==> src/rtl/max7219_rx.sv <==
// MAX7219 input-side model: synchronises load/clk/data, assembles 16-bit frames, decodes register writes.
// Strobes and register updates land SYNC_STAGES+1 i_clk edges after LOAD is first sampled high; no backpressure.
module max7219_rx #(
  parameter int SYNC_STAGES = 2
) (
  input  logic        i_clk,
  input  logic        i_rst,
  input  logic        i_spi_clk,
  input  logic        i_spi_data,
  input  logic        i_spi_load,
  output logic        o_stb,
  output logic [3:0]  o_addr,
  output logic [7:0]  o_data,
  output logic        o_frame_err,
  output logic [63:0] o_digits,
  output logic [7:0]  o_decode,
  output logic [3:0]  o_intensity,
  output logic [2:0]  o_scan_limit,
  output logic        o_shutdown,
  output logic        o_test
);

  logic [SYNC_STAGES-1:0] sck_sync_q, dat_sync_q, load_sync_q;
  logic                   sck_q, load_q;
  logic                   sck_s, dat_s, load_s;
  logic                   sck_rise, load_rise, load_fall;

  // D15:D12 never affect anything, so only the low 12 bits of the frame are kept.
  logic [11:0] sr_q, sr_d;
  logic [4:0]  cnt_q, cnt_d, cnt_now;
  logic        stb_q, stb_d, err_q, err_d;
  logic [3:0]  addr_q, addr_d;
  logic [7:0]  data_q, data_d;
  logic [63:0] digits_q, digits_d;
  logic [7:0]  decode_q, decode_d;
  logic [3:0]  intensity_q, intensity_d;
  logic [2:0]  scan_q, scan_d;
  logic        shut_q, shut_d, test_q, test_d;
  logic [3:0]  wr_addr;
  logic [7:0]  wr_data;

  always_ff @(posedge i_clk) begin
    if (i_rst) begin
      sck_sync_q  <= '0;
      dat_sync_q  <= '0;
      load_sync_q <= '1;
      sck_q       <= 1'b0;
      load_q      <= 1'b1;
    end else begin
      sck_sync_q  <= {sck_sync_q[SYNC_STAGES-2:0], i_spi_clk};
      dat_sync_q  <= {dat_sync_q[SYNC_STAGES-2:0], i_spi_data};
      load_sync_q <= {load_sync_q[SYNC_STAGES-2:0], i_spi_load};
      sck_q       <= sck_s;
      load_q      <= load_s;
    end
  end

  assign sck_s     = sck_sync_q[SYNC_STAGES-1];
  assign dat_s     = dat_sync_q[SYNC_STAGES-1];
  assign load_s    = load_sync_q[SYNC_STAGES-1];
  assign sck_rise  = sck_s & ~sck_q;
  assign load_rise = load_s & ~load_q;
  assign load_fall = ~load_s & load_q;
  assign wr_addr   = sr_d[11:8];
  assign wr_data   = sr_d[7:0];

  always_comb begin
    sr_d        = sr_q;
    cnt_now     = cnt_q;
    stb_d       = 1'b0;
    err_d       = 1'b0;
    addr_d      = addr_q;
    data_d      = data_q;
    digits_d    = digits_q;
    decode_d    = decode_q;
    intensity_d = intensity_q;
    scan_d      = scan_q;
    shut_d      = shut_q;
    test_d      = test_q;
    // A bit arriving with the LOAD rising edge is shifted before the frame is judged.
    if (sck_rise && !load_q) begin
      sr_d = {sr_q[10:0], dat_s};
      if (cnt_q != 5'd17) cnt_now = cnt_q + 5'd1;
    end
    cnt_d = (load_fall || load_rise) ? 5'd0 : cnt_now;
    if (load_rise) begin
      if (cnt_now == 5'd16) begin
        stb_d  = 1'b1;
        addr_d = wr_addr;
        data_d = wr_data;
        if (wr_addr >= 4'h1 && wr_addr <= 4'h8)
          digits_d[8*(int'(wr_addr)-1) +: 8] = wr_data;
        case (wr_addr)
          4'h9:    decode_d    = wr_data;
          4'hA:    intensity_d = wr_data[3:0];
          4'hB:    scan_d      = wr_data[2:0];
          4'hC:    shut_d      = ~wr_data[0];
          4'hF:    test_d      = wr_data[0];
          default: ;
        endcase
      end else begin
        err_d = 1'b1;
      end
    end
  end

  always_ff @(posedge i_clk) begin
    if (i_rst) begin
      sr_q        <= '0;
      cnt_q       <= '0;
      stb_q       <= 1'b0;
      err_q       <= 1'b0;
      addr_q      <= '0;
      data_q      <= '0;
      digits_q    <= '0;
      decode_q    <= '0;
      intensity_q <= '0;
      scan_q      <= '0;
      shut_q      <= 1'b1;
      test_q      <= 1'b0;
    end else begin
      sr_q        <= sr_d;
      cnt_q       <= cnt_d;
      stb_q       <= stb_d;
      err_q       <= err_d;
      addr_q      <= addr_d;
      data_q      <= data_d;
      digits_q    <= digits_d;
      decode_q    <= decode_d;
      intensity_q <= intensity_d;
      scan_q      <= scan_d;
      shut_q      <= shut_d;
      test_q      <= test_d;
    end
  end

  assign o_stb        = stb_q;
  assign o_frame_err  = err_q;
  assign o_addr       = addr_q;
  assign o_data       = data_q;
  assign o_digits     = digits_q;
  assign o_decode     = decode_q;
  assign o_intensity  = intensity_q;
  assign o_scan_limit = scan_q;
  assign o_shutdown   = shut_q;
  assign o_test       = test_q;

endmodule

==> config.mk <==
export PLATFORM = ihp-sg13g2
export DESIGN_NAME = max7219_rx
export DESIGN_NICKNAME = d
export VERILOG_FILES = /design/src/rtl/max7219_rx.sv
export SDC_FILE = /design/constraint.sdc
export NUM_CORES = 1
export LEC_CHECK = 0
export ABC_AREA = 1
export BUFFER_PORTS_ARGS = -buffer_cell sg13g2_buf_2
export CAP_MARGIN = 10
export CORE_ASPECT_RATIO = 0.9
export CORE_MARGIN = 20
export CORE_UTILIZATION = 40
export CTS_CLUSTER_SIZE = 7
export DETAILED_ROUTE_END_ITERATION = 10
export PLACE_DENSITY = 0.71
export RECOVER_POWER = 25
export REMOVE_ABC_BUFFERS = 1
export SKIP_CTS_REPAIR_TIMING = 1
export SKIP_LAST_GASP = 1
export SLEW_MARGIN = 20
export SYNTH_ARGS = -nofsm -noshare
export SYNTH_HDL_FRONTEND = slang
export SYNTH_SLANG_ARGS = --single-unit
==> constraint.sdc <==
create_clock -name i_clk -period 2.2 [get_ports i_clk]
set_clock_uncertainty 0.05 [all_clocks]
set_input_delay 0.22 -clock i_clk [delete_from_list [all_inputs] [get_ports i_clk]]
set_output_delay 0.22 -clock i_clk [all_outputs]
set_load 0.02 [all_outputs]
==> ihp-sg13g2_excerpts/config.mk <==
# From ihp-sg13g2/config.mk (excerpt)
# A value set with ?= is a default, which the design's own settings replace.
export DONT_USE_CELLS += \
sg13g2_lgcp_1 \
sg13g2_sighold \
sg13g2_slgcp_1 \
sg13g2_dfrbp_2
export MIN_ROUTING_LAYER    ?= Metal2
export MAX_ROUTING_LAYER    ?= Metal5
==> ihp-sg13g2_excerpts/tech.lef <==
# From ihp-sg13g2/lef/sg13g2_tech.lef (excerpt)
LAYER Metal2
  TYPE ROUTING ;
  DIRECTION VERTICAL ;
  PITCH 0.48 ;
  WIDTH 0.20 ;
END Metal2
LAYER Metal3
  TYPE ROUTING ;
  DIRECTION HORIZONTAL ;
  PITCH 0.42 ;
  WIDTH 0.20 ;
END Metal3
LAYER Metal4
  TYPE ROUTING ;
  DIRECTION VERTICAL ;
  PITCH 0.48 ;
  WIDTH 0.20 ;
END Metal4
LAYER Metal5
  TYPE ROUTING ;
  DIRECTION HORIZONTAL ;
  PITCH 0.42 ;
  WIDTH 0.20 ;
END Metal5
# From ihp-sg13g2/lef/sg13g2_stdcell.lef (excerpt)
SITE CoreSite
  CLASS CORE ;
  SIZE 0.48 BY 3.78 ;
END CoreSite
==> ihp-sg13g2_excerpts/setRC.tcl <==
# From ihp-sg13g2/setRC.tcl (excerpt)
# Resistance in kohm and capacitance in pF, per um of wire. Final timing uses extracted values instead.
set_layer_rc -layer Metal2 -resistance 2.53519E-03 -capacitance 1.69121E-04
set_layer_rc -layer Metal3 -resistance 1.54329E-03 -capacitance 1.82832E-04
set_layer_rc -layer Metal4 -resistance 6.31424E-04 -capacitance 1.66454E-04
set_layer_rc -layer Metal5 -resistance 6.84051E-04 -capacitance 8.57431E-05
set_wire_rc -signal -resistance 2.07259E-03 -capacitance 1.73072E-04
set_wire_rc -clock -resistance 2.48603E-03 -capacitance 1.44812E-04
==> ihp-sg13g2_excerpts/cells.lib <==
/* An excerpt, not the whole library; the values are those that the flow read. It holds, for a
   selection of cell families, the type with the most instances after synthesis of the first run.
   Some cells of the worst setup path after synthesis of the first run are included. Delay tables
   are given for some arcs of that path. Other cells, attributes and tables are omitted. */
/* ihp-sg13g2/lib/sg13g2_stdcell_typ_1p20V_25C.lib */
library (sg13g2_stdcell_typ_1p20V_25C) {
  delay_model : table_lookup;
  capacitive_load_unit (1,pf);
  leakage_power_unit : "1pW";
  time_unit : "1ns";
  voltage_unit : "1V";
  input_threshold_pct_fall : 50;
  input_threshold_pct_rise : 50;
  nom_temperature : 25;
  nom_voltage : 1.2;
  output_threshold_pct_fall : 50;
  output_threshold_pct_rise : 50;
  slew_lower_threshold_pct_fall : 20;
  slew_lower_threshold_pct_rise : 20;
  slew_upper_threshold_pct_fall : 80;
  slew_upper_threshold_pct_rise : 80;
  operating_conditions (sg13g2_stdcell_typ_1p20V_25C) {
    process : 1;
    temperature : 25;
    voltage : 1.2;
  }
  lu_table_template (TIMING_DELAY_7x7ds1) {
    variable_1 : input_net_transition;
    variable_2 : total_output_net_capacitance;
  }
  cell (sg13g2_a21oi_1) {
    area : 9.072;
    cell_leakage_power : 114.477;
    pin (Y) {
      direction : "output";
      function : "!((A1*A2)+B1)";
    }
    pin (A1) {
      direction : "input";
      capacitance : 0.00301392;
      rise_capacitance : 0.00298592;
      fall_capacitance : 0.00304192;
    }
    pin (A2) {
      direction : "input";
      capacitance : 0.00304949;
      rise_capacitance : 0.00309582;
      fall_capacitance : 0.00300316;
    }
    pin (B1) {
      direction : "input";
      capacitance : 0.00287829;
      rise_capacitance : 0.0029488;
      fall_capacitance : 0.00280779;
    }
  }
  cell (sg13g2_dfrbpq_1) {
    area : 48.9888;
    cell_leakage_power : 510.516;
    pin (Q) {
      direction : "output";
      function : "IQ";
    }
    pin (CLK) {
      direction : "input";
      capacitance : 0.00276968;
      rise_capacitance : 0.00296935;
      fall_capacitance : 0.00253673;
    }
    pin (D) {
      direction : "input";
      capacitance : 0.00141962;
      rise_capacitance : 0.00140953;
      fall_capacitance : 0.00142972;
    }
    pin (RESET_B) {
      direction : "input";
      capacitance : 0.00508666;
      rise_capacitance : 0.00509659;
      fall_capacitance : 0.00507838;
    }
    ff (IQ,IQN) {
      clear : "RESET_B'";
      clocked_on : "CLK";
      next_state : "D";
    }
  }
  cell (sg13g2_nand2_1) {
    area : 7.2576;
    cell_leakage_power : 81.2456;
    pin (Y) {
      direction : "output";
      function : "!(A*B)";
    }
    pin (A) {
      direction : "input";
      capacitance : 0.00288593;
      rise_capacitance : 0.00292764;
      fall_capacitance : 0.00284422;
    }
    pin (B) {
      direction : "input";
      capacitance : 0.00297812;
      rise_capacitance : 0.00309603;
      fall_capacitance : 0.0028602;
    }
  }
  cell (sg13g2_nand4_1) {
    area : 10.8864;
    pin (Y) {
      direction : "output";
      function : "!(A*B*C*D)";
      timing () {
        related_pin : "A";
        timing_sense : negative_unate;
        timing_type : combinational;
        cell_fall (TIMING_DELAY_7x7ds1) {
          index_1 ("0.0186, 0.0966, 0.174, 0.3294, 0.6408, 1.263, 2.5074");
          index_2 ("0.001, 0.0234, 0.039, 0.0648, 0.108, 0.18, 0.3");
          values ( \
            "0.0571422, 0.23621, 0.358715, 0.560983, 0.899797, 1.46363, 2.40448", \
            "0.0832838, 0.269501, 0.392465, 0.595222, 0.934148, 1.49842, 2.43911", \
            "0.101703, 0.302745, 0.426483, 0.629321, 0.968394, 1.53301, 2.47339", \
            "0.128065, 0.362824, 0.492718, 0.69756, 1.03638, 1.60097, 2.54196", \
            "0.166688, 0.458366, 0.607765, 0.829731, 1.17673, 1.74079, 2.68016", \
            "0.222943, 0.598115, 0.783269, 1.04512, 1.43144, 2.02012, 2.9652", \
            "0.306275, 0.798252, 1.03454, 1.36326, 1.83016, 2.50546, 3.51282" \
          );
        }
      }
    }
    pin (A) {
      direction : "input";
      capacitance : 0.00287103;
      rise_capacitance : 0.00290247;
      fall_capacitance : 0.00283958;
    }
    pin (B) {
      direction : "input";
      capacitance : 0.00301034;
      rise_capacitance : 0.00310698;
      fall_capacitance : 0.00291369;
    }
    pin (C) {
      direction : "input";
      capacitance : 0.00302907;
      rise_capacitance : 0.00313842;
      fall_capacitance : 0.00291972;
    }
    pin (D) {
      direction : "input";
      capacitance : 0.00299934;
      rise_capacitance : 0.00312127;
      fall_capacitance : 0.00287742;
    }
  }
  cell (sg13g2_nor2_1) {
    area : 7.2576;
    cell_leakage_power : 82.9235;
    pin (Y) {
      direction : "output";
      function : "!(A+B)";
    }
    pin (A) {
      direction : "input";
      capacitance : 0.00304068;
      rise_capacitance : 0.00301218;
      fall_capacitance : 0.00306918;
    }
    pin (B) {
      direction : "input";
      capacitance : 0.00291906;
      rise_capacitance : 0.00299277;
      fall_capacitance : 0.00284534;
    }
  }
  cell (sg13g2_nor3_2) {
    area : 16.3296;
    pin (Y) {
      direction : "output";
      function : "!(A+B+C)";
      timing () {
        related_pin : "A";
        timing_sense : negative_unate;
        timing_type : combinational;
        cell_rise (TIMING_DELAY_7x7ds1) {
          index_1 ("0.0186, 0.0966, 0.174, 0.3294, 0.6408, 1.263, 2.5074");
          index_2 ("0.001, 0.0468, 0.078, 0.1296, 0.216, 0.36, 0.6");
          values ( \
            "0.0698204, 0.274513, 0.411829, 0.638429, 1.01783, 1.65016, 2.70379", \
            "0.0948904, 0.301871, 0.439684, 0.66699, 1.04692, 1.67923, 2.73304", \
            "0.109775, 0.323608, 0.461461, 0.688967, 1.06903, 1.70201, 2.75691", \
            "0.128533, 0.362803, 0.502901, 0.731004, 1.11134, 1.74478, 2.79978", \
            "0.149125, 0.428172, 0.57874, 0.814054, 1.19694, 1.83053, 2.88534", \
            "0.168562, 0.527175, 0.698296, 0.957682, 1.35908, 2.00138, 3.05584", \
            "0.199321, 0.666973, 0.881741, 1.18385, 1.63132, 2.31513, 3.39595" \
          );
        }
      }
    }
    pin (A) {
      direction : "input";
      capacitance : 0.00575969;
      rise_capacitance : 0.00569391;
      fall_capacitance : 0.00582547;
    }
    pin (B) {
      direction : "input";
      capacitance : 0.0057518;
      rise_capacitance : 0.00575015;
      fall_capacitance : 0.00575344;
    }
    pin (C) {
      direction : "input";
      capacitance : 0.00557185;
      rise_capacitance : 0.00574315;
      fall_capacitance : 0.00540054;
    }
  }
}
After elaboration in Yosys (flattened, before gate mapping)

Cells that the tools add are included.

Add/subtract/negate cells: 3
$lt $le $gt $ge: 2
Eq/ne operators: 7
Shift operators: 2
Multiplexer cells: 6
Bitwise logic cells: 8
Reductions and logical operators: 13

Operators by type and width:

| kind                    | number |
|---|---|
| $bwmux 64               | 1 |
| $shift 8x33->64 const A | 1 |
| $shiftx 8x33->64        | 1 |
| $neg 8->33              | 1 |
| $eq 4x4->1 const B      | 5 |
| $reduce_and 3->1        | 6 |
| $mux 12                 | 1 |
| $mux 5                  | 2 |
| $add 5x1->5 const B     | 1 |
| $eq 5x5->1 const B      | 1 |
| $ne 5x5->1 const B      | 1 |
| $not 1->1               | 5 |
| $sub 4x1->5 const B     | 1 |
| $ge 4x1->1 const B      | 1 |
| $le 4x4->1 const B      | 1 |
| $reduce_or 2->1         | 2 |
| $and 1x1->1             | 3 |
| $logic_and 1x1->1       | 2 |
| $mux 1                  | 2 |
| $reduce_and 2->1        | 1 |
| $logic_not 1->1         | 1 |
| $logic_or 1x1->1        | 1 |

Register bits: 120
Bits of input ports: 5
Word-level logic and storage cells: 58

Logic depth before layout (Yosys ltp)

Gate-level depths: netlist of the first run.

Depth in word-level cells: 8
Gate-level depth with buffers: 15

Worst setup path before layout of the first run

OpenSTA, ideal clock, no wires.

Kind: register to register
From: register load_q
To: register decode_q[1], in the netlist o_decode[1]
Library setup time: 121 ps
Arrival: 1,413 ps
Data required time: 2,029 ps
Setup slack: 616 ps
Stages on the path, launching flop included: 12
Clock period less this slack: 1,584 ps
Cells stage by stage: dfrbpq_1 -> nor3_2 -> nand4_1 -> nor2_1 -> xor2_1 -> nand3_1 -> buf_4 -> nor3_2 -> buf_8 -> nand2_2 -> nand2b_1 -> nor2b_1

Word-level cells in the longest chain between the ends: 5

Ends and longest elaborated chain:

| element                                  | line   | source |
|---|---|---|
| start: declaration                       | 24     | `logic sck_q, load_q;` |
| start signal: assignment                 | 54     | `load_q <= load_s;` |
| $logic_not 1->1                          | 81     | `if (sck_rise && !load_q) begin` |
| $logic_and 1x1->1                        | 81     |  |
| $mux 5 or $mux 12 (tied branches)        | 81     |  |
| $eq 5x5->1 or $eq 4x4->1 (tied branches) | 87, 93 |  |
| $reduce_and 3->1 (no line)               | --     |  |
| end signal: assignment                   | 129    | `decode_q <= decode_d;` |
| end: declaration                         | 35     | `logic [7:0] decode_q, decode_d;` |

Parallel ways exist; a longest one is shown, timed or not.
A chain may end at the register's enable or synchronous reset.

Final worst setup path of the first run

From: register load_q
To: register digits_q[42], in the netlist o_digits[42]

Word-level cells in the longest chain between the ends: 7

Ends and longest elaborated chain:

| element                                             | line | source |
|---|---|---|
| $logic_not 1->1                                     | 81   |  |
| $logic_and 1x1->1                                   | 81   |  |
| $mux 12                                             | 81   |  |
| $sub 4x1->5                                         | 92   | `digits_d[8*(int'(wr_addr)-1) +: 8] = wr_data;` |
| $neg 8->33                                          | 92   |  |
| $shiftx 8x33->64 or $shift 8x33->64 (tied branches) | 92   |  |
| $bwmux 64                                           | 92   |  |
| end signal: assignment                              | 128  | `digits_q <= digits_d;` |
| end: declaration                                    | 34   | `logic [63:0] digits_q, digits_d;` |

Parallel ways exist; a longest one is shown, timed or not.

Use of the excerpt's cells after synthesis of the first run

Cells by type:

| cell                          | number | area of all instances (µm²) |
|---|---|---|
| dfrbpq_1                      | 120    | 5,878.7 |
| nand2_1                       | 80     | 580.6 |
| a21oi_1                       | 71     | 644.1 |
| nor2_1                        | 51     | 370.1 |
| nand4_1                       | 40     | 435.5 |
| nor3_2                        | 3      | 49.0 |
| types not in the excerpt (18) | 242    | 2,144.6 |
| all cells                     | 607    | 10,102.6 |

Worst setup path after synthesis of the first run, arc by arc

OpenSTA, ideal clock, no wires.

Kind: register to register
Clock arrival at the launching flip-flop: 0.0000 ns

Arcs:

| cell     | arc      | edges        | input transition (ns) | output load (pF) | cell delay (ns) | arrival at the output (ns) |
|---|---|---|---|---|---|---|
| dfrbpq_1 | CLK to Q | rise to fall | 0.0000                | 0.0119           | 0.1720          | 0.1720 |
| nor3_2   | A to Y   | fall to rise | 0.0457                | 0.0232           | 0.1783          | 0.3503 |
| nand4_1  | A to Y   | rise to fall | 0.1792                | 0.0108           | 0.1908          | 0.5411 |
| nor2_1   | B to Y   | fall to rise | 0.1715                | 0.0052           | 0.1014          | 0.6424 |
| xor2_1   | B to X   | rise to rise | 0.0870                | 0.0085           | 0.1460          | 0.7884 |
| nand3_1  | C to Y   | rise to fall | 0.0992                | 0.0036           | 0.0995          | 0.8879 |
| buf_4    | A to X   | fall to fall | 0.0632                | 0.0326           | 0.1060          | 0.9938 |
| nor3_2   | C to Y   | fall to rise | 0.0406                | 0.0087           | 0.0880          | 1.0818 |
| buf_8    | A to X   | rise to rise | 0.1014                | 0.0376           | 0.1098          | 1.1916 |
| nand2_2  | A to Y   | rise to fall | 0.0355                | 0.0233           | 0.0834          | 1.2750 |
| nand2b_1 | B to Y   | fall to rise | 0.0916                | 0.0023           | 0.0553          | 1.3304 |
| nor2b_1  | B_N to Y | rise to rise | 0.0392                | 0.0014           | 0.0831          | 1.4135 |

Arrival: 1.4135 ns
Data required time: 2.0292 ns
Setup slack: 0.6157 ns

==> results.sh, run 1 <==
export IMPL_worst_r2r_path_depth=12
export IMPL_r2r_setup_slack_ns=0.18
export IMPL_share_seq_of_total_power_pct=48.8
export IMPL_grtUsageTotal_pct=7.40
export IMPL_post_route_util_pct=54.6
export IMPL_multi_input_comb_area_sq_um=3410
export IMPL_cts_max_level=5
export IMPL_finalWirelength_um=21500
export IMPL_number_of_filler_cells_placed_in_the_layout=1417
export IMPL_run_status="finished with violations"
export IMPL_uppermost_signal_routing_layer_after_detailed_routing="Metal5"
export IMPL_antenna_cells=0
export IMPL_yosysSeqAreaShare_pct=58.2
export IMPL_crit_path_end_kind="flip-flop"
export IMPL_fp_dieArea_sq_um=39600
export IMPL_terminus_of_the_critical_flop_to_flop_path="o_digits[42]$_SDFFE_PP0P_"
export IMPL_final_period_utilization_pct=91.9
export IMPL_timing_slew_headroom_pct=80.0
export IMPL_wl_per_cell_um=23.5
export IMPL_dr_wl_metal3_um=10100
export IMPL_metal2_length_um=11000
export IMPL_failed_checks="fanout limit"
export IMPL_number_of_max_fanout_violations_in_the_final_report=1
export IMPL_synth_compound_area_share_pct=9.88
export IMPL_final_nets=914
export IMPL_vias_in_the_first_global_route=4839
export IMPL_place_congestion=0.523
export IMPL_boundaryPins=100
export IMPL_drc_errors=0
export IMPL_rr_startpoint="load_q$_SDFF_PP1_"
export IMPL_clock_fmax_mhz=495
export IMPL_cts_buffer_depth=3
export IMPL_die_height_um=191
export IMPL_p_clk_share_pct=49.6
export IMPL_numPlacedInstances=848
export IMPL_hold_viol_final=0
export IMPL_vias=4756
export IMPL_power_density_cell_area_nw_per_um2=451
export IMPL_syn_avg_cell_area_sq_um=16.6
export IMPL_register_area_sq_um=5880
export IMPL_finalCriticalPeriod_ns=2.02
export IMPL_syn_instance_count=607
export IMPL_synthMuxAreaShare_pct=0
export IMPL_net_switching_power_mw=0.923
export IMPL_number_of_distinct_library_cells_after_synthesis=24
export IMPL_crit_path_required_time_ns=2.38
export IMPL_vias_per_cell=5.20
export IMPL_unrepaired_setup_endpoints_after_global_routing="false"
export IMPL_detailedRoute_firstIterationViolations=178
export IMPL_die_width_um=208
export IMPL_largest_family_of_logic_cells_by_synthesized_area="simple AND/OR/NAND/NOR gates"
export IMPL_io_buffer_count=99
export IMPL_grt_pass1_wl_um=32700
export IMPL_clkLatencyLatePin_ns=0.36
export IMPL_combPwrFrac_pct=1.6
export IMPL_core_area_sq_um=24600
export IMPL_worst_setup_path_startpoint="load_q$_SDFF_PP1_"
export IMPL_worst_slew_pin_transition_ns=0.502
export IMPL_final_instance_count_excl_fill=915
export IMPL_tritoncts_clock_tree="built"
export IMPL_power_switching_fraction_pct=15.2
export IMPL_max_cap_violations=0
export IMPL_tap_cell_instance_count=0
export IMPL_detailroute_wirelength_metal4_um=442
export IMPL_number_of_synthesized_register_bits=120
export IMPL_timing_final_setup_violations=0
export IMPL_p_leak_nw=770
export IMPL_tritoncts_num_sinks=120
export IMPL_grt_overflow_total=0
export IMPL_slew_viol_final=0
export IMPL_internal_power_mw=5.14
export IMPL_floorplan_initialDensity_pct=41.0
export IMPL_cts_reportedPaths_clkPinSlew_ns=0.02
export IMPL_synthToLayoutAreaGrowth_pct=33.0
export IMPL_ctsRootBufferMaster="sg13g2_buf_8"
export IMPL_synth_xor_xnor_area_share_pct=0.431
export IMPL_final_setup_tns_ns=0
export IMPL_drt_first_pass_iters=4
export IMPL_worstPathArrival_ns=2.20
export IMPL_ys_warnings_count=1
export IMPL_syn_area_sq_um=10100
export IMPL_timing_worst_setup_path_type="flip-flop to flip-flop"
export IMPL_synth_simple_gate_area_share_pct=23.4
export IMPL_floorplan_rows=39
export IMPL_critPathLaunchType="flip-flop"
export IMPL_number_of_antenna_violations_at_the_first_check_in_global_routing=0
export IMPL_maximum_fanout_count_along_the_critical_path=8
export IMPL_cts_buffers=49
export IMPL_termination_of_the_worst_setup_path="o_digits[42]$_SDFFE_PP0P_"
export IMPL_type_of_the_most_critical_hold_path="flip-flop to flip-flop"
export IMPL_grt_max_degree=17
export IMPL_antenna_violating_nets_left=0
export IMPL_worst_ir_drop_vdd_mv=6.64
export IMPL_final_layout_size_suffix_gt1_share_pct=13.6
export IMPL_dp_final_hpwl_um=16300
## cell usage after synthesis
cell type / instances / share of area, %
sg13g2_nand2b_1: 27 / 2.4
sg13g2_nand4_1: 40 / 4.3
sg13g2_o21ai_1: 39 / 3.5
sg13g2_inv_1: 50 / 2.7
sg13g2_tiehi: 1 / 0.072
sg13g2_inv_4: 2 / 0.22
sg13g2_nor2b_1: 23 / 2.1
sg13g2_inv_2: 3 / 0.22
sg13g2_nand2_2: 4 / 0.43
sg13g2_buf_4: 8 / 1.1
sg13g2_xnor2_1: 2 / 0.29
sg13g2_nor3_1: 8 / 0.72
sg13g2_buf_8: 6 / 1.4
sg13g2_nand2_1: 80 / 5.7
sg13g2_nor2_2: 8 / 0.86
sg13g2_buf_2: 10 / 0.90
sg13g2_nor3_2: 3 / 0.48
sg13g2_nor2_1: 51 / 3.7
sg13g2_dfrbpq_1: 120 / 58
sg13g2_buf_1: 20 / 1.4
sg13g2_nand3_1: 29 / 2.6
sg13g2_xor2_1: 1 / 0.14
sg13g2_a21oi_1: 71 / 6.4
sg13g2_nor4_1: 1 / 0.11
## logic make-up (layout without fill, tap and decap cells)
kind of cell    Yosys count  in the layout
flops                   120            120
simple gates            274            274
compound gates          110            110
buf+inv                  99            288
other cells               1            120
xor+xnor                  3              3
## critical path: stages (launching register included)
cell and delay [ns]:
sg13g2_dfrbpq_1 0.19, sg13g2_nor3_2 0.16, sg13g2_buf_1 0.15, sg13g2_nand2b_1 0.07, sg13g2_o21ai_1 0.13, sg13g2_nand2_2 0.13, sg13g2_nor2_1 0.13, sg13g2_xnor2_1 0.12
sg13g2_buf_2 0.12, sg13g2_buf_1 0.15, sg13g2_buf_1 0.19, sg13g2_nand4_1 0.16, sg13g2_a21oi_1 0.12
## power by group through the flow
stage	Combinational [mW]	Sequential, mW	Clock (mW)
2_1_floorplan	0.0545	2.98	0
3_3_place_gp	0.0879	2.98	0
3_5_place_dp	0.0890	2.98	0
4_1_cts	0.0893	2.96	3.04
5_1_grt	0.113	2.96	3.16
6_report	0.0993	2.96	3.01
## registers in the layout (all words and copies together) (netlist names), 2 cells and up
| name | count |
|---|---|
| o_digits | 64 |
| sr_q | 12 |
| o_data | 8 |
| o_decode | 8 |
| cnt_q | 5 |
| o_addr | 4 |
| o_intensity | 4 |
| o_scan_limit | 3 |
| dat_sync_q | 2 |
| load_sync_q | 2 |
| sck_sync_q | 2 |
## how the worst min path moves through the flow
stage / from / depth (start not counted) / slack [ns] / endpoint
2_1_floorplan: dat_sync_q[0]$_SDFF_PP0_ / 1 / 0.19 / dat_sync_q[1]$_SDFF_PP0_
3_3_place_gp: dat_sync_q[0]$_SDFF_PP0_ / 1 / 0.20 / dat_sync_q[1]$_SDFF_PP0_
3_5_place_dp: dat_sync_q[0]$_SDFF_PP0_ / 1 / 0.20 / dat_sync_q[1]$_SDFF_PP0_
4_1_cts: i_spi_data / 2 / -0.06 / dat_sync_q[0]$_SDFF_PP0_
5_1_grt: dat_sync_q[0]$_SDFF_PP0_ / 1 / 0.22 / dat_sync_q[1]$_SDFF_PP0_
6_report: dat_sync_q[0]$_SDFF_PP0_ / 1 / 0.21 / dat_sync_q[1]$_SDFF_PP0_
## layout by cell type (no fill, tap or decap)
master	instances
sg13g2_buf_1	117
sg13g2_nor2b_1	23
sg13g2_nand3_1	29
sg13g2_buf_4	1
sg13g2_nor2_1	51
sg13g2_inv_2	3
sg13g2_a21oi_1	71
sg13g2_dlygate4sd3_1	4
sg13g2_nand4_1	40
sg13g2_nor3_1	8
sg13g2_inv_1	58
sg13g2_nor2_2	8
sg13g2_nor4_1	1
sg13g2_buf_8	33
sg13g2_nor3_2	3
sg13g2_tiehi	120
sg13g2_o21ai_1	39
sg13g2_nand2b_1	27
sg13g2_inv_4	2
sg13g2_dfrbpq_1	120
sg13g2_nand2_2	4
sg13g2_nand2_1	80
sg13g2_xor2_1	1
sg13g2_buf_2	54
sg13g2_xnor2_1	2
sg13g2_buf_16	16
## area by class of cell
class / count / area share (%)
Clock buffer: 49 / 11.2
Sequential cell: 120 / 43.7
Tie cell: 120 / 6.48
Inverter: 55 / 2.35
Clock inverter: 8 / 0.324
Timing Repair Buffer: 176 / 10.6
Multi-Input combinational cell: 387 / 25.4
## per-layer routing
layer   vias to the layer above  global-route usage (%)
Metal1                     2588                       -
Metal2                     2084                    17.6
Metal3                       82                    12.5
Metal4                        2                  0.0449
Metal5                        -                       0
## per-stage QoR
stage	instance area, sq um	hold slack [ns]	power, mW	setup slack (ns)
after floorplan	10500	0.193	3.04	-0.835
after global placement	11900	0.201	3.07	0.255
after detailed placement	11900	0.205	3.07	0.168
after CTS	13400	-0.0571	6.09	0.160
after global routing	13400	0.219	6.23	0.00996
final	13400	0.208	6.07	0.179
No activity file was read; power rests on OpenSTA's default activity.
==> run 2: changes to the inputs <==
--- a/config.mk
+++ b/config.mk
@@ -10,10 +10,10 @@
 export CAP_MARGIN = 10
 export CORE_ASPECT_RATIO = 0.9
 export CORE_MARGIN = 20
-export CORE_UTILIZATION = 40
+export CORE_UTILIZATION = 44
 export CTS_CLUSTER_SIZE = 7
 export DETAILED_ROUTE_END_ITERATION = 10
-export PLACE_DENSITY = 0.71
+export PLACE_DENSITY = 0.76
 export RECOVER_POWER = 25
 export REMOVE_ABC_BUFFERS = 1
 export SKIP_CTS_REPAIR_TIMING = 1
==> results.sh, run 2 (synthesis results as in run 1) <==
export IMPL_cts_reportedPaths_clkPinSlew_ns=0.02
export IMPL_worst_hold_path_num_cells=1
export IMPL_combPwrFrac_pct=1.7
export IMPL_final_nets=907
export IMPL_floorplan_rows=37
export IMPL_power_density_cell_area_nw_per_um2=452
export IMPL_crit_path_end_kind="flip-flop"
export IMPL_cts_max_level=5
export IMPL_terminus_of_the_critical_flop_to_flop_path="o_digits[0]$_SDFFE_PP0P_"
export IMPL_hold_viol_final=0
export IMPL_dr_wl_metal3_um=9360
export IMPL_uppermost_signal_routing_layer_after_detailed_routing="Metal5"
export IMPL_timing_final_setup_violations=0
export IMPL_p_clk_share_pct=49.6
export IMPL_tap_cell_instance_count=0
export IMPL_failed_checks="fanout limit"
export IMPL_maximum_fanout_count_along_the_critical_path=8
export IMPL_numPlacedInstances=843
export IMPL_power_switching_fraction_pct=15.2
export IMPL_final_period_utilization_pct=90.9
export IMPL_slew_viol_final=0
export IMPL_post_route_util_pct=60.2
export IMPL_run_status="finished with violations"
export IMPL_place_congestion=0.513
export IMPL_floorplan_initialDensity_pct=45.3
export IMPL_r2r_setup_slack_ns=0.20
export IMPL_tritoncts_num_sinks=120
export IMPL_worst_slew_pin_transition_ns=0.434
export IMPL_highest_count_cells_in_the_layout_ignoring_fill_and_taps="120 x sg13g2_dfrbpq_1, 120 x sg13g2_tiehi, 103 x sg13g2_buf_1"
export IMPL_timing_worst_setup_path_type="flip-flop to flip-flop"
export IMPL_largest_reg_flops=64
export IMPL_final_critical_path_setup_slack_ns=0.200
export IMPL_fp_dieArea_sq_um=36700
export IMPL_number_of_max_fanout_violations_in_the_final_report=1
export IMPL_final_instance_count_excl_fill=908
export IMPL_tritoncts_clock_tree="built"
export IMPL_vias=4755
export IMPL_detailedRoute_firstIterationViolations=221
export IMPL_final_layout_size_suffix_gt1_share_pct=14.4
export IMPL_dp_final_hpwl_um=15800
export IMPL_net_switching_power_mw=0.922
export IMPL_vias_per_cell=5.24
export IMPL_final_power_mw=6.07
export IMPL_rr_startpoint="sck_sync_q[1]$_SDFF_PP0_"
export IMPL_dp_slack_ns=0.160
export IMPL_grt_max_degree=17
export IMPL_timing_slew_headroom_pct=82.7
export IMPL_io_buffer_count=99
export IMPL_finish_instance_area_sq_um=13400
export IMPL_cts_buffers=49
export IMPL_clock_fmax_mhz=500
export IMPL_hold_path_endpoint="dat_sync_q[1]$_SDFF_PP0_"
export IMPL_worstPathArrival_ns=2.19
export IMPL_worst_ir_drop_vdd_mv=10.1
export IMPL_detailroute_wirelength_metal4_um=616
export IMPL_core_area_sq_um=22300
export IMPL_antenna_cells=0
export IMPL_worst_r2r_path_depth=13
export IMPL_drc_errors=0
export IMPL_clkLatencyLatePin_ns=0.36
export IMPL_boundaryPins=100
export IMPL_grt_pass1_wl_um=32900
export IMPL_standard_cell_area_after_detailed_placement_sq_um=11900
export IMPL_metal2_length_um=11100
export IMPL_share_seq_of_total_power_pct=48.8
export IMPL_finalCriticalPeriod_ns=2.00
export IMPL_die_width_um=200
export IMPL_finalWirelength_um=21100
export IMPL_critPathLaunchType="flip-flop"
export IMPL_type_of_the_most_critical_hold_path="flip-flop to flip-flop"
export IMPL_synthToLayoutAreaGrowth_pct=32.8
export IMPL_crit_path_required_time_ns=2.39
export IMPL_die_height_um=184
export IMPL_antenna_violating_nets_left=0
export IMPL_hp_start="dat_sync_q[0]$_SDFF_PP0_"
export IMPL_drt_first_pass_iters=4
export IMPL_ctsRootBufferMaster="sg13g2_buf_8"
export IMPL_unrepaired_setup_endpoints_after_global_routing="false"
export IMPL_grtUsageTotal_pct=7.83
export IMPL_number_of_antenna_violations_at_the_first_check_in_global_routing=0
export IMPL_wl_per_cell_um=23.3
export IMPL_vias_in_the_first_global_route=4935
export IMPL_grt_overflow_total=0
export IMPL_max_cap_violations=0
export IMPL_number_of_filler_cells_placed_in_the_layout=1247
export IMPL_internal_power_mw=5.14
export IMPL_p_leak_nw=624
export IMPL_cts_buffer_depth=3
run 2: changes by cell type in the layout (fill, tap and decap cells not counted), sizes merged:
cell / delta
buf: -7
run 2: layout make-up:
class	instances	area (sq um)	share of cell area, %
Multi-Input combinational cell	387	3410	25.4
Timing Repair Buffer	169	1400	10.4
Clock inverter	8	43.5	0.324
Inverter	55	316	2.35
Tie cell	120	871	6.49
Clock buffer	49	1500	11.2
Sequential cell	120	5880	43.8
run 2: stage by stage:
stage | hold WS [ns] | TNS, ns
after global placement | 0.203 | 0
final | 0.214 | 0
after global routing | 0.227 | 0
after floorplan | 0.193 | -52.26
after CTS | -0.0528 | 0
after detailed placement | 0.199 | 0
run 2: how the worst max path moves through the flow:
stage | endpoint | depth (start not counted) | slack (ns) | startpoint
floorplan | o_digits[10]$_SDFFE_PP0P_ | 10 | -0.84 | load_q$_SDFF_PP1_
global placement | o_digits[52]$_SDFFE_PP0P_ | 12 | 0.22 | load_q$_SDFF_PP1_
detailed placement | o_digits[16]$_SDFFE_PP0P_ | 11 | 0.16 | load_q$_SDFF_PP1_
CTS | o_digits[16]$_SDFFE_PP0P_ | 12 | 0.13 | sck_sync_q[1]$_SDFF_PP0_
global route | o_digits[44]$_SDFFE_PP0P_ | 13 | 0.002 | sck_sync_q[1]$_SDFF_PP0_
finish | o_digits[0]$_SDFFE_PP0P_ | 13 | 0.20 | sck_sync_q[1]$_SDFF_PP0_
run 2: power groups by stage:
stage / clock [mW] / combinational [mW] / sequential [mW]
6_report: 3.01 / 0.101 / 2.96
5_1_grt: 3.15 / 0.115 / 2.96
2_1_floorplan: 0 / 0.0545 / 2.98
3_3_place_gp: 0 / 0.0914 / 2.98
4_1_cts: 3.03 / 0.0924 / 2.96
3_5_place_dp: 0 / 0.0918 / 2.98
run 2: worst max-delay path, cell delays in order (launching register included):
cell and delay (ns):
sg13g2_dfrbpq_1 0.18, sg13g2_inv_2 0.04, sg13g2_nor3_2 0.16, sg13g2_buf_2 0.18, sg13g2_nand2b_1 0.07, sg13g2_o21ai_1 0.07, sg13g2_buf_1 0.16, sg13g2_inv_1 0.12
sg13g2_nor2_1 0.15, sg13g2_inv_1 0.10, sg13g2_nor2_2 0.14, sg13g2_nand3_1 0.29, sg13g2_nand2_1 0.10, sg13g2_a21oi_1 0.07
run 2: per-layer routing:
layer	vias up	GRT usage (%)
Metal1	2577	-
Metal2	2069	19.2
Metal3	103	12.8
Metal4	6	0.0971
Metal5	-	0
==> run 3: changes to the inputs <==
--- a/config.mk
+++ b/config.mk
@@ -5,7 +5,6 @@
 export SDC_FILE = /design/constraint.sdc
 export NUM_CORES = 1
 export LEC_CHECK = 0
-export ABC_AREA = 1
 export BUFFER_PORTS_ARGS = -buffer_cell sg13g2_buf_2
 export CAP_MARGIN = 10
 export CORE_ASPECT_RATIO = 0.9
@@ -15,7 +14,6 @@
 export DETAILED_ROUTE_END_ITERATION = 10
 export PLACE_DENSITY = 0.76
 export RECOVER_POWER = 25
-export REMOVE_ABC_BUFFERS = 1
 export SKIP_CTS_REPAIR_TIMING = 1
 export SKIP_LAST_GASP = 1
 export SLEW_MARGIN = 20
==> results.sh, run 3 <==
export IMPL_timing_critical_path_slowest_cell_delay_ns=0.51
export IMPL_worst_hold_path_num_cells=3
export IMPL_tritoncts_num_sinks=120
export IMPL_vias_in_the_first_global_route=4589
export IMPL_tap_cell_instance_count=0
export IMPL_clock_fmax_mhz=528
export IMPL_core_area_sq_um=22600
export IMPL_synth_largest_type_area_fraction_pct=56.7
export IMPL_critPathTopFamily="simple AND/OR/NAND/NOR gates"
export IMPL_place_congestion=0.538
export IMPL_slowest_stage="sg13g2_nor4_2"
export IMPL_grt_overflow_total=0
export IMPL_critPathLaunchType="flip-flop"
export IMPL_number_of_synthesized_register_bits=120
export IMPL_io_buffer_count=99
export IMPL_share_seq_of_total_power_pct=48.9
export IMPL_worst_slew_pin_transition_ns=0.588
export IMPL_final_setup_tns_ns=0
export IMPL_number_of_distinct_library_cells_after_synthesis=36
export IMPL_yosysSeqAreaShare_pct=56.7
export IMPL_p_leak_nw=659
export IMPL_antenna_cells=0
export IMPL_net_switching_power_mw=0.919
export IMPL_internal_power_mw=5.13
export IMPL_number_of_buffer_and_inverter_stages_on_the_critical_path=1
export IMPL_power_density_cell_area_nw_per_um2=449
export IMPL_grt_pass1_wl_um=32300
export IMPL_fp_dieArea_sq_um=37500
export IMPL_drt_first_pass_iters=4
export IMPL_number_of_filler_cells_placed_in_the_layout=1153
export IMPL_die_height_um=186
export IMPL_tritoncts_clock_tree="built"
export IMPL_clkLatencyLatePin_ns=0.37
export IMPL_highest_count_cells_in_the_layout_ignoring_fill_and_taps="120 x sg13g2_dfrbpq_1, 120 x sg13g2_tiehi, 97 x sg13g2_nor2b_1"
export IMPL_post_synth_top_count_cell="sg13g2_dfrbpq_1"
export IMPL_worst_r2r_path_depth=6
export IMPL_numPlacedInstances=728
export IMPL_floorplan_initialDensity_pct=46.0
export IMPL_synthFlopType="sg13g2_dfrbpq_1"
export IMPL_failed_checks="fanout limit"
export IMPL_type_of_the_most_critical_hold_path="input pin to flip-flop"
export IMPL_cts_reportedPaths_clkPinSlew_ns=0.02
export IMPL_dominant_cell_type_by_area_after_synthesis="sg13g2_dfrbpq_1"
export IMPL_post_synth_main_area_contributors="sg13g2_dfrbpq_1 57%, sg13g2_mux2_1 14%, sg13g2_nor2b_1 8.5%"
export IMPL_worstPathArrival_ns=2.09
export IMPL_number_of_max_fanout_violations_in_the_final_report=1
export IMPL_drc_errors=0
export IMPL_wl_per_cell_um=26.7
export IMPL_largest_reg_flops=64
export IMPL_dp_slack_ns=0.341
export IMPL_ctsRootBufferMaster="sg13g2_buf_8"
export IMPL_r2r_setup_slack_ns=0.31
export IMPL_combPwrFrac_pct=1.1
export IMPL_top_cells_by_count_synth="120 x sg13g2_dfrbpq_1, 97 x sg13g2_nor2b_1, 79 x sg13g2_mux2_1"
export IMPL_vias_per_cell=5.39
export IMPL_grtUsageTotal_pct=7.65
export IMPL_power_switching_fraction_pct=15.2
export IMPL_syn_instance_count=511
export IMPL_cts_buffer_depth=3
export IMPL_floorplan_rows=37
export IMPL_ys_warnings_count=1
export IMPL_timing_worst_setup_path_type="flip-flop to flip-flop"
export IMPL_dr_wl_metal3_um=9660
export IMPL_dp_final_hpwl_um=16000
export IMPL_unrepaired_setup_endpoints_after_global_routing="false"
export IMPL_detailedRoute_firstIterationViolations=181
export IMPL_finalCriticalPeriod_ns=1.89
export IMPL_p_clk_share_pct=50.0
export IMPL_final_period_utilization_pct=86.1
export IMPL_final_critical_path_setup_slack_ns=0.306
export IMPL_syn_avg_cell_area_sq_um=20.3
export IMPL_number_of_antenna_violations_at_the_first_check_in_global_routing=0
export IMPL_detailroute_wirelength_metal4_um=599
export IMPL_max_cap_violations=0
export IMPL_slew_viol_final=0
export IMPL_synthToLayoutAreaGrowth_pct=29.8
export IMPL_final_layout_size_suffix_gt1_share_pct=15.9
export IMPL_metal2_length_um=10800
export IMPL_die_width_um=202
export IMPL_antenna_violating_nets_left=0
export IMPL_worstSetupPathDepth=6
export IMPL_final_instance_count_excl_fill=788
export IMPL_maximum_fanout_count_along_the_critical_path=8
export IMPL_finalWirelength_um=21000
export IMPL_timing_final_setup_violations=0
export IMPL_timing_slew_headroom_pct=76.6
export IMPL_cts_max_level=5
export IMPL_boundaryPins=100
export IMPL_crit_path_required_time_ns=2.40
export IMPL_hold_viol_final=0
export IMPL_vias=4246
export IMPL_syn_area_sq_um=10400
export IMPL_run_status="finished with violations"
export IMPL_crit_chain="nor2b_2 > buf_1 > and2_1 > nor3_1 > nor4_2 > mux2_1"
export IMPL_cts_buffers=49
export IMPL_uppermost_signal_routing_layer_after_detailed_routing="Metal4"
export IMPL_worst_ir_drop_vdd_mv=11.4
export IMPL_crit_path_end_kind="flip-flop"
export IMPL_final_nets=787
export IMPL_grt_max_degree=17
==> run 3: cell types whose count changed after synthesis, moves of 27 or more <==
cell | previous run | this run
sg13g2_nor2b_1 | 23 | 97
sg13g2_o21ai_1 | 39 | 12
sg13g2_inv_1 | 50 | 7
sg13g2_a21oi_1 | 71 | 20
sg13g2_nor2_1 | 51 | 24
sg13g2_nand2_1 | 80 | 11
sg13g2_mux2_1 | 0 | 79
sg13g2_nand4_1 | 40 | 2
==> run 3: worst register-to-register path, stage by stage, from the launching register on <==
cell and delay (ns):
sg13g2_dfrbpq_1 0.23, sg13g2_nor2b_2 0.24, sg13g2_buf_1 0.22, sg13g2_and2_1 0.18
sg13g2_nor3_1 0.08, sg13g2_nor4_2 0.51, sg13g2_mux2_1 0.27
==> run 3: worst paths after layout <==
path / start / endpoint
worst min register to register: dat_sync_q[0]$_SDFF_PP0_ / dat_sync_q[1]$_SDFF_PP0_
worst max-delay path: sck_sync_q[1]$_SDFF_PP0_ / o_digits[14]$_SDFFE_PP0P_
worst max register to register: sck_sync_q[1]$_SDFF_PP0_ / o_digits[14]$_SDFFE_PP0P_
worst min-delay path: i_rst / o_digits[21]$_SDFFE_PP0P_
==> run 3: layout make-up <==
class                           count  area (sq um)  area share [%]
Sequential cell                   120          5880            43.7
Inverter                            9          52.6           0.391
Clock inverter                      8          43.5           0.323
Multi-Input combinational cell    342          3980            29.5
Timing Repair Buffer              140          1140            8.45
Tie cell                          120           871            6.47
Clock buffer                       49          1500            11.2
==> run 3: kinds of logic (layout without fill, tap and decap cells) <==
kind of cell / Yosys count / count (layout) / share of synthesized area, %
DFF: 120 / 120 / 56.7
other: 1 / 120 / 0.0700
AOI/OAI and AO/OA: 46 / 46 / 4.55
buffers and inverters: 48 / 206 / 4.83
and+or+nand+nor: 214 / 214 / 19.6
muxes: 79 / 79 / 13.8
xor gates and xnor gates: 3 / 3 / 0.420
==> run 3: power groups by stage <==
stage                     sequential (mW)  combinational (mW)  clock (mW)
after floorplan                      2.98              0.0507           0
after global placement               2.98              0.0586           0
after detailed placement             2.98              0.0594           0
after CTS                            2.96              0.0596        3.05
after global routing                 2.96              0.0759        3.17
final                                2.96              0.0665        3.03
==> run 3: per-stage QoR <==
stage | total power [mW] | cell area [sq um] | utilization [%] | hold slack (ns)
after floorplan | 3.03 | 11200 | - | 0.196
after global routing | 6.20 | 13500 | 59.7 | 0.144
after global placement | 3.04 | 12000 | 53.0 | 0.203
final | 6.05 | 13500 | 59.7 | 0.165
after detailed placement | 3.04 | 12000 | 53.0 | 0.216
after CTS | 6.07 | 13500 | 59.9 | -0.0627
==> run 3: routing by layer <==
layer / global-route usage, % / up-vias
Metal3: 12.6 / 101
Metal4: 0.0847 / 0
Metal2: 18.7 / 1896
Metal5: 0 / -
Metal1: - / 2249
